==> src/rtl/multicycle_control.sv <==
// Multicycle datapath controller (classic MIPS-style FSM).
// Sequences fetch/decode/execute for lw, sw, R-type, beq and j.
// Control outputs are decoded from the state. The FETCH write enables follow
// i_mem_ready. The block also counts retired instructions and pulses
// o_illegal for one cycle when DECODE sees an unsupported opcode.
// Ports:
//   i_clk, i_rst_n       clock, asynchronous active-low reset
//   i_enable             allows the FSM to leave RESET
//   i_opcode             instruction opcode field
//   i_mem_ready          memory access complete
//   o_alu_op .. o_reg_dst  datapath control signals
//   o_state              current state encoding
//   o_illegal            one-cycle pulse on unsupported opcode
//   o_inst_count         retired instruction counter (wraps)
module multicycle_control #(
  parameter int NB_OPCODE = 6,
  parameter int NB_ALU_OP = 2,
  parameter int NB_STATE  = 4,
  parameter int NB_COUNT  = 32
) (
  input  logic                 i_clk,
  input  logic                 i_rst_n,
  input  logic                 i_enable,
  input  logic [NB_OPCODE-1:0] i_opcode,
  input  logic                 i_mem_ready,
  output logic [NB_ALU_OP-1:0] o_alu_op,
  output logic                 o_alu_src_a,
  output logic [1:0]           o_alu_src_b,
  output logic                 o_pc_write,
  output logic                 o_pc_write_cond,
  output logic [1:0]           o_pc_source,
  output logic                 o_i_or_d,
  output logic                 o_mem_read,
  output logic                 o_mem_write,
  output logic                 o_ir_write,
  output logic                 o_mem_to_reg,
  output logic                 o_reg_write,
  output logic                 o_reg_dst,
  output logic [NB_STATE-1:0]  o_state,
  output logic                 o_illegal,
  output logic [NB_COUNT-1:0]  o_inst_count
);

  typedef enum logic [NB_STATE-1:0] {
    ST_RESET  = NB_STATE'(0),
    ST_FETCH  = NB_STATE'(1),
    ST_DECODE = NB_STATE'(2),
    ST_MEMADR = NB_STATE'(3),
    ST_MEMRD  = NB_STATE'(4),
    ST_MEMWB  = NB_STATE'(5),
    ST_MEMWR  = NB_STATE'(6),
    ST_EXEC   = NB_STATE'(7),
    ST_ALUWB  = NB_STATE'(8),
    ST_BRANCH = NB_STATE'(9),
    ST_JUMP   = NB_STATE'(10)
  } state_t;

  localparam logic [NB_OPCODE-1:0] OP_LW    = NB_OPCODE'(6'b100011);
  localparam logic [NB_OPCODE-1:0] OP_SW    = NB_OPCODE'(6'b101011);
  localparam logic [NB_OPCODE-1:0] OP_RTYPE = NB_OPCODE'(6'b000000);
  localparam logic [NB_OPCODE-1:0] OP_BEQ   = NB_OPCODE'(6'b000100);
  localparam logic [NB_OPCODE-1:0] OP_J     = NB_OPCODE'(6'b000010);

  state_t state, state_next;
  logic   illegal_next;
  logic   retire;

  // State register plus the two side registers (illegal pulse, counter)
  always_ff @(posedge i_clk or negedge i_rst_n) begin
    if (!i_rst_n) begin
      state        <= ST_RESET;
      o_illegal    <= 1'b0;
      o_inst_count <= '0;
    end else begin
      state     <= state_next;
      o_illegal <= illegal_next;
      if (retire) o_inst_count <= o_inst_count + NB_COUNT'(1);
    end
  end

  // Next-state logic
  always_comb begin
    state_next = state;
    case (state)
      ST_RESET:  if (i_enable) state_next = ST_FETCH;
      ST_FETCH:  if (i_mem_ready) state_next = ST_DECODE;
      ST_DECODE: begin
        case (i_opcode)
          OP_LW, OP_SW: state_next = ST_MEMADR;
          OP_RTYPE:     state_next = ST_EXEC;
          OP_BEQ:       state_next = ST_BRANCH;
          OP_J:         state_next = ST_JUMP;
          default:      state_next = ST_FETCH;
        endcase
      end
      // lw/sw split is taken on the opcode seen here, not the DECODE one
      ST_MEMADR: begin
        if (i_opcode == OP_LW)      state_next = ST_MEMRD;
        else if (i_opcode == OP_SW) state_next = ST_MEMWR;
        else                        state_next = ST_FETCH;
      end
      ST_MEMRD:  if (i_mem_ready) state_next = ST_MEMWB;
      ST_MEMWR:  if (i_mem_ready) state_next = ST_FETCH;
      ST_EXEC:   state_next = ST_ALUWB;
      ST_MEMWB, ST_ALUWB, ST_BRANCH, ST_JUMP: state_next = ST_FETCH;
      default:   state_next = ST_FETCH;
    endcase
  end

  // Retire: final state of a completed instruction returning to FETCH
  always_comb begin
    retire       = 1'b0;
    illegal_next = 1'b0;
    case (state)
      ST_MEMWB, ST_ALUWB, ST_BRANCH, ST_JUMP: retire = 1'b1;
      ST_MEMWR: retire = i_mem_ready;
      ST_DECODE: illegal_next = !(i_opcode inside {OP_LW, OP_SW, OP_RTYPE, OP_BEQ, OP_J});
      default: ;
    endcase
  end

  // Output decode
  always_comb begin
    o_alu_op        = '0;
    o_alu_src_a     = 1'b0;
    o_alu_src_b     = 2'b00;
    o_pc_write      = 1'b0;
    o_pc_write_cond = 1'b0;
    o_pc_source     = 2'b00;
    o_i_or_d        = 1'b0;
    o_mem_read      = 1'b0;
    o_mem_write     = 1'b0;
    o_ir_write      = 1'b0;
    o_mem_to_reg    = 1'b0;
    o_reg_write     = 1'b0;
    o_reg_dst       = 1'b0;
    case (state)
      ST_FETCH: begin
        o_mem_read  = 1'b1;
        o_alu_src_b = 2'b01;
        o_ir_write  = i_mem_ready;
        o_pc_write  = i_mem_ready;
      end
      ST_DECODE: o_alu_src_b = 2'b11;
      ST_MEMADR: begin
        o_alu_src_a = 1'b1;
        o_alu_src_b = 2'b10;
      end
      ST_MEMRD: begin
        o_mem_read = 1'b1;
        o_i_or_d   = 1'b1;
      end
      ST_MEMWB: begin
        o_reg_write  = 1'b1;
        o_mem_to_reg = 1'b1;
      end
      ST_MEMWR: begin
        o_mem_write = 1'b1;
        o_i_or_d    = 1'b1;
      end
      ST_EXEC: begin
        o_alu_src_a = 1'b1;
        o_alu_op    = NB_ALU_OP'(2'b10);
      end
      ST_ALUWB: begin
        o_reg_write = 1'b1;
        o_reg_dst   = 1'b1;
      end
      ST_BRANCH: begin
        o_alu_src_a     = 1'b1;
        o_alu_op        = NB_ALU_OP'(2'b01);
        o_pc_write_cond = 1'b1;
        o_pc_source     = 2'b01;
      end
      ST_JUMP: begin
        o_pc_write  = 1'b1;
        o_pc_source = 2'b10;
      end
      default: ;
    endcase
  end

  assign o_state = state;

endmodule

==> config.mk <==
export PLATFORM = asap7
export DESIGN_NAME = multicycle_control
export DESIGN_NICKNAME = d
export VERILOG_FILES = /design/src/rtl/multicycle_control.sv
export SDC_FILE = /design/constraint.sdc
export NUM_CORES = 1
export LEC_CHECK = 0
export BUFFER_PORTS_ARGS = -buffer_cell BUFx4_ASAP7_75t_R
export CAP_MARGIN = 20
export CORE_UTILIZATION = 50
export CORNER = WC
export DETAILED_ROUTE_END_ITERATION = 6
export HOLD_SLACK_MARGIN = 10.0
export PLACE_DENSITY = 0.84
export SKIP_LAST_GASP = 1
export SYNTH_ARGS = -nofsm -noshare
export SYNTH_HDL_FRONTEND = slang
export SYNTH_SLANG_ARGS = --single-unit
==> constraint.sdc <==
# times in ps, capacitances in fF
create_clock -name i_clk -period 1230 [get_ports i_clk]
set_input_delay 61.5 -clock i_clk [delete_from_list [all_inputs] [get_ports i_clk]]
set_output_delay 61.5 -clock i_clk [all_outputs]
set_load 10 [all_outputs]
# == Word-level counts from Yosys, hierarchy flattened ==
# Index checks and enable logic that the tools add are counted.
# word_totals
reg_bits,37
in_bits,10
output_inout_bits,53
wordCells,56
# op_classes
addsub,1
eq_ne,18
reduce_logical,11
mux,23
# ops
op,n
adder 32 x 1 -> 32 bit (second input constant),1
one-hot mux 4 bit (7 select lines),1
equality test 4 x 3 -> 1 bit (second input constant),4
two-way mux 4 bit,4
one-hot mux 4 bit (4 select lines),1
equality test 4 bit (second input constant),3
equality test 6 bit (second input constant),2
two-way mux 1 bit,10
equality test 4 x 2 -> 1 bit (second input constant),2
inequality test 2 bit (second input constant),4
one-hot mux 2 bit (2 select lines),2
OR reduction 2 bit,4
equality test 6 x 2 -> 1 bit (second input constant),1
equality test 6 x 3 -> 1 bit (second input constant),1
logical NOT 6 bit,1
two-way mux 3 bit,2
one-hot mux 2 bit (3 select lines),1
nonzero test 5 bit,1
equality test 4 x 1 -> 1 bit (second input constant),1
logical NOT 4 bit,1
one-hot mux 1 bit (2 select lines),2
AND reduction 4 bit,1
OR reduction 4 bit,1
OR reduction 3 bit,1
logical NOT 1 bit,1

# == Depth between registers and ports, before layout ==
# Gate-level depths: netlist of the first run.
# logic_depth
ltp_word,4
ltp_mapped,8
ltp_nobuf,5

# == Least setup slack after synthesis of the first run ==
# OpenSTA, ideal clock, no wires.
# synth_path
path_kind,reg2out
from,"reg state[2], in the netlist o_state[2]"
to,out o_reg_write
t_required_ps,1168.5
n_path_buf,1
path_stages_with_launch,6
slack_ps,720.5
arrival_ps,448.0
path_cell_list,DFFASRHQNx1 BUFx2 INVx1 AND2x2 AND2x2 OR2x2
# synth_via
elab_chain_cells,3
word_cells_on_any_way,4
cone_classes,eq/ne: 2; mux: 1; reduce/logical: 1
# synth_lines
item,line,source
"start, declared",64,"state_t state, state_next;"
"start signal, assigned",75,state <= state_next;
equality test 4 bit or equality test 4 x 3 -> 1 bit (tied branches),137,case (state)
OR reduction 2 bit (no source line) *,--,
two-way mux 1 bit *,137,
"end, declared",37,"output logic o_reg_write,"
# Every way passes the cells marked *; elsewhere a longest branch is shown, timed or not.

# == Worst setup path in the final report of the first run ==
# Same ends and word-level chain as after synthesis.

==> impl_metrics.env, run 1 <==
export IMPL_outcome="finished, final reports clean"
export IMPL_tritoncts="built"
export IMPL_crit_path_max_incr_delay_ps=153
export IMPL_netlist_area_um2=34.1
export IMPL_die_y_um=10.3
export IMPL_post_place_ws_ps=704
export IMPL_setup_viol=0
export IMPL_cp_max_fo=11
export IMPL_dr_wl_m4_um=83
export IMPL_fin_setup_tns_ps=0
export IMPL_grt_pass1_vias=2417
export IMPL_hold_class="in -> async"
export IMPL_drt_initial_drc_count=53
export IMPL_yosys_area_share_simple_pct=27.1
export IMPL_hpwl_um=496
export IMPL_yosysMostFrequentCell="INVx1"
export IMPL_initial_core_util_pct=51.3
export IMPL_hold_violations=0
export IMPL_netlist_top_cells_area="DFFASRHQNx1 (41%), XNOR2x1 (10%), OR4x1 (7.2%)"
export IMPL_setup_slack_ps=686
export IMPL_stdcell_count=398
export IMPL_path_cells="INVx1 > AND2x2 > AND2x2 > OR2x2 > BUFx4"
export IMPL_async_reset_ff_share_pct=100
export IMPL_synth_xor_area_share_pct=15.4
export IMPL_antenna_diode_count=0
export IMPL_nets=348
export IMPL_synth_comb_area_leader="simple AND/OR/NAND/NOR gates"
export IMPL_pin_count=63
export IMPL_leakage_nw=574
export IMPL_drc=0
export IMPL_path_class="reg -> out"
export IMPL_dr_wl_m3_um=327
export IMPL_die_w_um=10.3
export IMPL_place_area_um2=42.6
export IMPL_grt_usage_pct=8.03
export IMPL_wire_per_inst_um=1.63
export IMPL_cts_sink_count=37
export IMPL_drt_wl_total_um=648
export IMPL_syn_avg_cell_area_um2=0.140
export IMPL_cellPowerDensity_nw_per_um2=2000
export IMPL_worst_pin_slew_ps=160
export IMPL_vias_per_cell=6.26
export IMPL_synth_flop_cell="DFFASRHQNx1"
export IMPL_vdd_drop_max_v=0.000677
export IMPL_maxCapViolCount=0
export IMPL_clock_skew_ps=8.30
export IMPL_place_port_buffers=62
export IMPL_arrival_ps=483
export IMPL_nFillCells=358
export IMPL_path_buf_inv=2
export IMPL_syn2layout_area_growth_pct=27.0
export IMPL_crit_slowest_cell="DFFASRHQNx1"
export IMPL_yosys_warnings=1
export IMPL_fmax_mhz=1840
export IMPL_dr_pass1_iters=2
export IMPL_fin_crit_ps=544
export IMPL_synth_compound_area_share_pct=7.01
export IMPL_vias=2492
export IMPL_fin_crit_sh_pct=44.2
export IMPL_numCtsBuffers=5
export IMPL_relSlewSlack_pct=50.0
export IMPL_cp_required_ps=1169
export IMPL_wl_m2_um=212
export IMPL_grt_max_degree=38
export IMPL_clk_pin_slew_ps=50
export IMPL_endpoint_kind="primary output"
export IMPL_yosysTopAreaCellShare_pct=41.1
export IMPL_cts_buffer_depth=2
export IMPL_place_inst=390
export IMPL_htree_levels=2
export IMPL_grt_pass1_wl_um=1070
export IMPL_dieArea_um2=105
export IMPL_crit_family="flip-flops"
export IMPL_synth_distinct_cells=27
export IMPL_synth_cells=243
export IMPL_rsz0062_at_grt="no"
export IMPL_synth_area_leader_cell="DFFASRHQNx1"
export IMPL_multi_input_area_um2=16.9
export IMPL_synth_seq_cells=37
export IMPL_fin_util_pct=65.1
export IMPL_slew_violations=0
export IMPL_synthTopCellsByCount="INVx1 (39), DFFASRHQNx1 (37), OR4x1 (24)"
export IMPL_detail_route_antenna_nets=0
export IMPL_place_gp_congestion=0.570
export IMPL_critPathLaunchType="flop"
export IMPL_fin_area_um2=43.3
export IMPL_path_common_cell="AND2x2"
export IMPL_seqCellArea_um2=14.0
export IMPL_fp_row_count=30
export IMPL_clock_latency_ps=78
export IMPL_gr_total_overflow=0
export IMPL_synth_fa_ha_area_share_pct=0
export IMPL_cts_root_buf="BUFx2"
export IMPL_design_core_area_um2=66.5
export IMPL_yosysSeqAreaShare_pct=41.1
export IMPL_drive_gt1_share_pct=34.6
cells by family (layout without fill, tap and decap cells):
| kind of cell | after synthesis | count (layout) |
|---|---|---|
| simple gates | 99 | 99 |
| buf+inv | 54 | 113 |
| flops | 37 | 37 |
| xor+xnor | 31 | 31 |
| compound gates | 21 | 21 |
| other cells | 1 | 37 |
sequential cells by signal, summed over array words and instances (netlist names):
name,flops
o_illegal,1
o_inst_count,32
o_state,4
path summary, 6_finish.rpt:
path,start,to,slack (ps),depth (start not counted)
max in group asynchronous,i_rst_n,o_inst_count[1],1163,2
worst min register to register,o_inst_count[31],o_inst_count[31],99,2
worst max register to register,o_state[1],o_inst_count[20],690,6
worst min-delay path,i_rst_n,o_inst_count[10],22,2
min in group i_clk,i_opcode[1],o_illegal,47,3
worst max-delay path,o_state[2],o_reg_write,686,5
layout by cell type, fill, tap and decap left out, types with 2 or more instances in the layout:
master and n:
OR2x2 9, INVx2 2, BUFx4 62, NOR2x1 4, DFFASRHQNx1 37, TIEHIx1 37, AND2x2 17, AND3x1 10
OAI21x1 4, NAND2x1 3, INVx1 39, OR5x1 7, BUFx2 8, AND4x1 3, XNOR2x1 20, XOR2x2 2
AO32x1 2, OR4x1 24, XNOR2x2 9, OA21x2 5, OR3x1 22, AO21x1 7
worst reg2reg max path, delay by kind of cell (launching register included):
| family | cells | stage delay [ps] |
|---|---|---|
| AND/OR/NAND/NOR | 4 | 234 |
| buffers and inverters | 1 | 75 |
| flip-flops | 1 | 159 |
| XOR/XNOR | 1 | 45 |
per-stage QoR:
stage | hold slack [ps] | total power, W
final | 21.8 | 0.0000868
after CTS | 23.0 | 0.0000871
after global placement | 97.1 | 0.0000727
after floorplan | 33.3 | 0.0000627
after global routing | 20.3 | 0.0000895
after detailed placement | 97.3 | 0.0000727
layer usage:
layer | vias up | share of wire (%) | track usage (%)
M5 | 0 | 3.7 | 2.69
M4 | 27 | 13 | 3.94
M6 | 0 | 0 | 0
M2 | 1339 | 33 | 16.5
M1 | 933 | - | -
M3 | 193 | 50 | 16.2
M7 | - | 0 | 0
what timing repair did:
action	in CTS	in global routing
hold endpoints to repair	37	0
setup buffers	0	0
resized for setup	0	0
hold buffers	1	0
power breakdown:
| part | switching, W | internal, W | total [W] |
|---|---|---|---|
| combinational | 0.0000287 | 0.0000183 | 0.0000474 |
| clock | 0.00000840 | 0.00000600 | 0.0000144 |
| sequential | 0.00000419 | 0.0000207 | 0.0000249 |
| total | 0.0000412 | 0.0000449 | 0.0000868 |
area by class of cell:
class / count / area share (%)
tie cells: 37 / 3.74
multi-input cells: 151 / 39.1
well taps: 60 / 4.04
inverters: 42 / 4.41
repair buffers: 64 / 14.9
flip-flops and latches: 37 / 32.4
clock buffers: 7 / 1.41
Power figures use the tool's default switching activity.
==> inputs of run 2 (changes only) <==
clock period = 520 ps   (was 1230 ps; I/O delays follow)
==> impl_metrics.env, run 2 (synthesis gave the netlist of run 1 again) <==
export IMPL_vias=2567
export IMPL_critPathLaunchType="flop"
export IMPL_grt_max_degree=38
export IMPL_drt_wl_total_um=660
export IMPL_maxCapViolCount=0
export IMPL_die_w_um=10.3
export IMPL_grt_pass1_vias=2443
export IMPL_nets=357
export IMPL_tritoncts="built"
export IMPL_initial_core_util_pct=51.3
export IMPL_path_class="reg -> out"
export IMPL_drc=0
export IMPL_hold_violations=0
export IMPL_intPower_w=0.000115
export IMPL_slew_violations=0
export IMPL_numCtsBuffers=5
export IMPL_rsz0062_at_grt="no"
export IMPL_layout_commonest_cell="BUFx4"
export IMPL_design_core_area_um2=66.5
export IMPL_drive_gt1_share_pct=36.5
export IMPL_fin_crit_sh_pct=93.6
export IMPL_clk_pin_slew_ps=54
export IMPL_setup_viol=0
export IMPL_htree_levels=2
export IMPL_largest_register_ffs=32
export IMPL_fp_row_count=30
export IMPL_p_sw_share_pct=46.7
export IMPL_cp_max_fo=10
export IMPL_hpwl_um=512
export IMPL_seqPwrFrac_pct=25.4
export IMPL_pin_count=63
export IMPL_seqCellArea_um2=14.0
export IMPL_place_gp_congestion=0.573
export IMPL_relSlewSlack_pct=20.7
export IMPL_cts_buffer_depth=2
export IMPL_hold_class="in -> reg"
export IMPL_cellPowerDensity_nw_per_um2=4890
export IMPL_cp_required_ps=494
export IMPL_grt_pass1_wl_um=1100
export IMPL_wire_per_inst_um=1.62
export IMPL_pwr_share_clk_pct=20.1
export IMPL_regToRegSetupSlack_ps=39
export IMPL_ctsResizeCount=0
export IMPL_die_y_um=10.3
export IMPL_nFillCells=348
export IMPL_leakage_nw=593
export IMPL_cts_sink_count=37
export IMPL_dieArea_um2=105
export IMPL_comb_power_share_pct=54.4
export IMPL_fin_setup_tns_ps=0
export IMPL_cts_root_buf="BUFx2"
export IMPL_clock_skew_ps=8.15
export IMPL_outcome="finished, final reports clean"
export IMPL_syn2layout_area_growth_pct=29.7
export IMPL_antenna_diode_count=0
export IMPL_fin_crit_ps=487
export IMPL_fmax_mhz=2060
export IMPL_endpoint_kind="primary output"
export IMPL_vias_per_cell=6.29
export IMPL_grt_usage_pct=8.15
export IMPL_regMostFlops="o_inst_count"
export IMPL_drt_initial_drc_count=90
export IMPL_gr_total_overflow=0
export IMPL_layout_common_cells="BUFx4 (62), INVx1 (39), DFFASRHQNx1 (37), TIEHIx1 (37), OR4x1 (24)"
export IMPL_setup_slack_ps=33.4
export IMPL_clock_latency_ps=79
export IMPL_arrival_ps=461
export IMPL_post_place_ws_ps=51.0
export IMPL_dr_pass1_iters=2
export IMPL_switchingPower_w=0.000101
export IMPL_worst_pin_slew_ps=254
export IMPL_detail_route_antenna_nets=0
export IMPL_place_port_buffers=62
export IMPL_multi_input_area_um2=16.9
export IMPL_vdd_drop_max_v=0.00219
run 2: stage by stage:
step	area (um^2)	utilization (%)	instances	hold slack (ps)	power (W)
2_1_floorplan	35.7	-	279	-2.25	0.000148
3_3_place_gp	43.1	64.8	396	61.3	0.000174
4_1_cts	44.2	66.5	408	22.9	0.000217
6_report	44.2	66.5	408	23.4	0.000216
5_1_grt	44.2	66.5	408	19.4	0.000223
3_5_place_dp	43.1	64.8	396	61.1	0.000174
run 2: area by class of cell:
class,count,share of cell area [%]
tie,37,3.66
clock inverter,1,0.198
sequential,37,31.7
clock buffer,7,1.75
multi-input combinational,151,38.2
inverter,42,4.32
tap,60,3.96
timing repair buffer,73,16.2
run 2: path summary, 6_finish.rpt:
kind	start	end	depth (start not counted)
worst max-delay path	o_state[2]	o_reg_write	6
worst min-delay path	i_mem_ready	o_state[2]	4
worst max register to register	o_state[1]	o_inst_count[13]	6
worst min register to register	o_inst_count[31]	o_inst_count[31]	2
max in group asynchronous	i_rst_n	o_inst_count[22]	3
min in group asynchronous	i_rst_n	o_inst_count[10]	3
run 2: worst max-delay path, cell delays in order, from the launching register on:
cell	delay, ps
DFFASRHQNx1	105
BUFx2	58
INVx1	45
AND2x2	49
AND2x2	34
OR2x2	34
BUFx4	55
run 2: power by group through the flow:
| stage | Clock [W] | Sequential (W) | Combinational, W |
|---|---|---|---|
| detailed placement | 0 | 0.0000564 | 0.000118 |
| CTS | 0.0000440 | 0.0000550 | 0.000118 |
| finish | 0.0000435 | 0.0000550 | 0.000118 |
| global placement | 0 | 0.0000563 | 0.000117 |
| global route | 0.0000458 | 0.0000555 | 0.000122 |
| floorplan | 0 | 0.0000542 | 0.0000936 |
run 2: what timing repair did:
action	4_1_cts	5_1_grt
setup buffers	0	0
hold buffers	4	0
hold endpoints to repair	38	0
setup endpoints to repair	0	0
run 2: metal layers:
metal  part of all wire (%)  routed length, um  global-route usage, %  vias up
M7                        0                  0                      0        -
M3                       51                336                   16.4      204
M5                      3.3                 22                   2.03        0
M1                        -                  -                      -      954
M6                        0                  0                      0        0
M2                       31                206                   17.1     1382
M4                       14                 94                   4.38       27
==> inputs of run 3 (changes only) <==
CORE_MARGIN = 1.2   (was not set)
==> impl_metrics.env, run 3 (synthesis gave the netlist of run 1 again) <==
export IMPL_outcome="finished, final reports clean"
export IMPL_hold_violations=0
export IMPL_r2r_end="o_inst_count[13]"
export IMPL_slew_violations=0
export IMPL_grt_pass1_wl_um=1140
export IMPL_endpoint_kind="primary output"
export IMPL_p_sw_share_pct=46.3
export IMPL_place_port_buffers=62
export IMPL_fmax_mhz=2080
export IMPL_fin_crit_ps=482
export IMPL_drive_gt1_share_pct=36.3
export IMPL_wire_per_inst_um=1.68
export IMPL_setup_slack_ps=38.3
export IMPL_fin_crit_sh_pct=92.6
export IMPL_die_y_um=10.7
export IMPL_relSlewSlack_pct=22.8
export IMPL_pin_count=63
export IMPL_place_gp_congestion=0.562
export IMPL_dieArea_um2=114
export IMPL_antenna_diode_count=0
export IMPL_syn2layout_area_growth_pct=29.4
export IMPL_maxCapViolCount=0
export IMPL_setup_viol=0
export IMPL_place_area_um2=43.1
export IMPL_fp_row_count=30
export IMPL_arrival_ps=456
export IMPL_cts_root_buf="BUFx2"
export IMPL_critPathLaunchType="flop"
export IMPL_gr_total_overflow=0
export IMPL_leakage_nw=591
export IMPL_design_core_area_um2=66.5
export IMPL_seqPwrFrac_pct=25.2
export IMPL_initial_core_util_pct=51.3
export IMPL_cp_required_ps=494
export IMPL_grt_pass1_vias=2420
export IMPL_die_w_um=10.7
export IMPL_hold_ws_ps=17.0
export IMPL_cellPowerDensity_nw_per_um2=4890
export IMPL_reg2regPathDepth=6
export IMPL_tritoncts="built"
export IMPL_rsz0062_at_grt="no"
export IMPL_post_place_ws_ps=59.7
export IMPL_vias=2515
export IMPL_numCtsBuffers=5
export IMPL_clk_pin_slew_ps=51
export IMPL_ctsResizeCount=0
export IMPL_largest_register_ffs=32
export IMPL_hold_class="in -> reg"
export IMPL_fin_setup_tns_ps=0
export IMPL_clock_latency_ps=78
export IMPL_hold_buffers=3
export IMPL_switchingPower_w=0.0000998
export IMPL_cts_sink_count=37
export IMPL_layout_commonest_cell="BUFx4"
export IMPL_pwr_share_clk_pct=19.7
export IMPL_nets=356
export IMPL_dr_pass1_iters=4
export IMPL_holdCritStartpoint="i_opcode[2]"
export IMPL_drt_wl_total_um=682
export IMPL_drt_initial_drc_count=89
export IMPL_regMostFlops="o_inst_count"
export IMPL_grt_max_degree=38
export IMPL_clock_skew_ps=9.19
export IMPL_hold_depth=3
export IMPL_intPower_w=0.000115
export IMPL_vias_per_cell=6.18
export IMPL_vdd_drop_max_v=0.00202
export IMPL_reg2reg_from="o_state[3]"
export IMPL_htree_levels=2
export IMPL_path_class="reg -> out"
export IMPL_worst_pin_slew_ps=247
export IMPL_comb_power_share_pct=55.2
export IMPL_hpwl_um=534
export IMPL_finalPower_w=0.000216
export IMPL_fin_area_um2=44.1
export IMPL_grt_usage_pct=7.70
export IMPL_detail_route_antenna_nets=0
export IMPL_cp_max_fo=10
export IMPL_cts_buffer_depth=2
export IMPL_hold_path_end="o_illegal"
export IMPL_cts_setup_buffers=0
export IMPL_drc=0
export IMPL_layout_common_cells="BUFx4 (62), INVx1 (39), DFFASRHQNx1 (37), TIEHIx1 (37), OR4x1 (24)"
export IMPL_regToRegSetupSlack_ps=46
## run 3: layout make-up
cell class | count | area (um^2)
Tap cell | 60 | 1.75
Clock buffer | 8 | 0.846
Multi-Input combinational cell | 151 | 16.9
Timing Repair Buffer | 72 | 7.07
Sequential cell | 37 | 14.0
Fill cell | 333 | 22.4
Inverter | 42 | 1.91
Tie cell | 37 | 1.62
## run 3: per-stage QoR
step,std cells,utilization (%)
detailed placement,396,64.8
CTS,407,66.4
global placement,396,64.8
floorplan,279,-
global route,407,66.4
finish,407,66.4
## run 3: worst max path at each step
stage,start,to,slack (ps),cells past startpoint
detailed placement,o_state[3],o_inst_count[13],60,6
global placement,o_state[3],o_inst_count[13],64,6
finish,o_state[2],o_reg_write,38,6
CTS,o_state[2],o_reg_write,38,6
global route,o_state[2],o_reg_write,17,6
floorplan,o_state[2],o_state[2],22,5
## run 3: routing by layer
layer | global-route usage, % | up-vias | wire length, um
M1 | - | 950 | -
M2 | 15.7 | 1360 | 222
M3 | 15.9 | 174 | 349
M4 | 4.30 | 31 | 92
M5 | 1.79 | 0 | 17
M6 | 0 | 0 | 0
M7 | 0 | - | 0
## run 3: power by group through the flow
stage / clock, W / combinational, W / sequential, W
after detailed placement: 0 / 0.000119 / 0.0000555
after global routing: 0.0000455 / 0.000123 / 0.0000546
after CTS: 0.0000430 / 0.000119 / 0.0000543
after global placement: 0 / 0.000118 / 0.0000555
final: 0.0000424 / 0.000119 / 0.0000543
after floorplan: 0 / 0.0000936 / 0.0000542
## run 3: worst max-delay path: stages, from the launching register on
cell	delay, ps
DFFASRHQNx1	104
BUFx2	58
INVx1	45
AND2x2	48
AND2x2	33
OR2x2	34
BUFx4	54
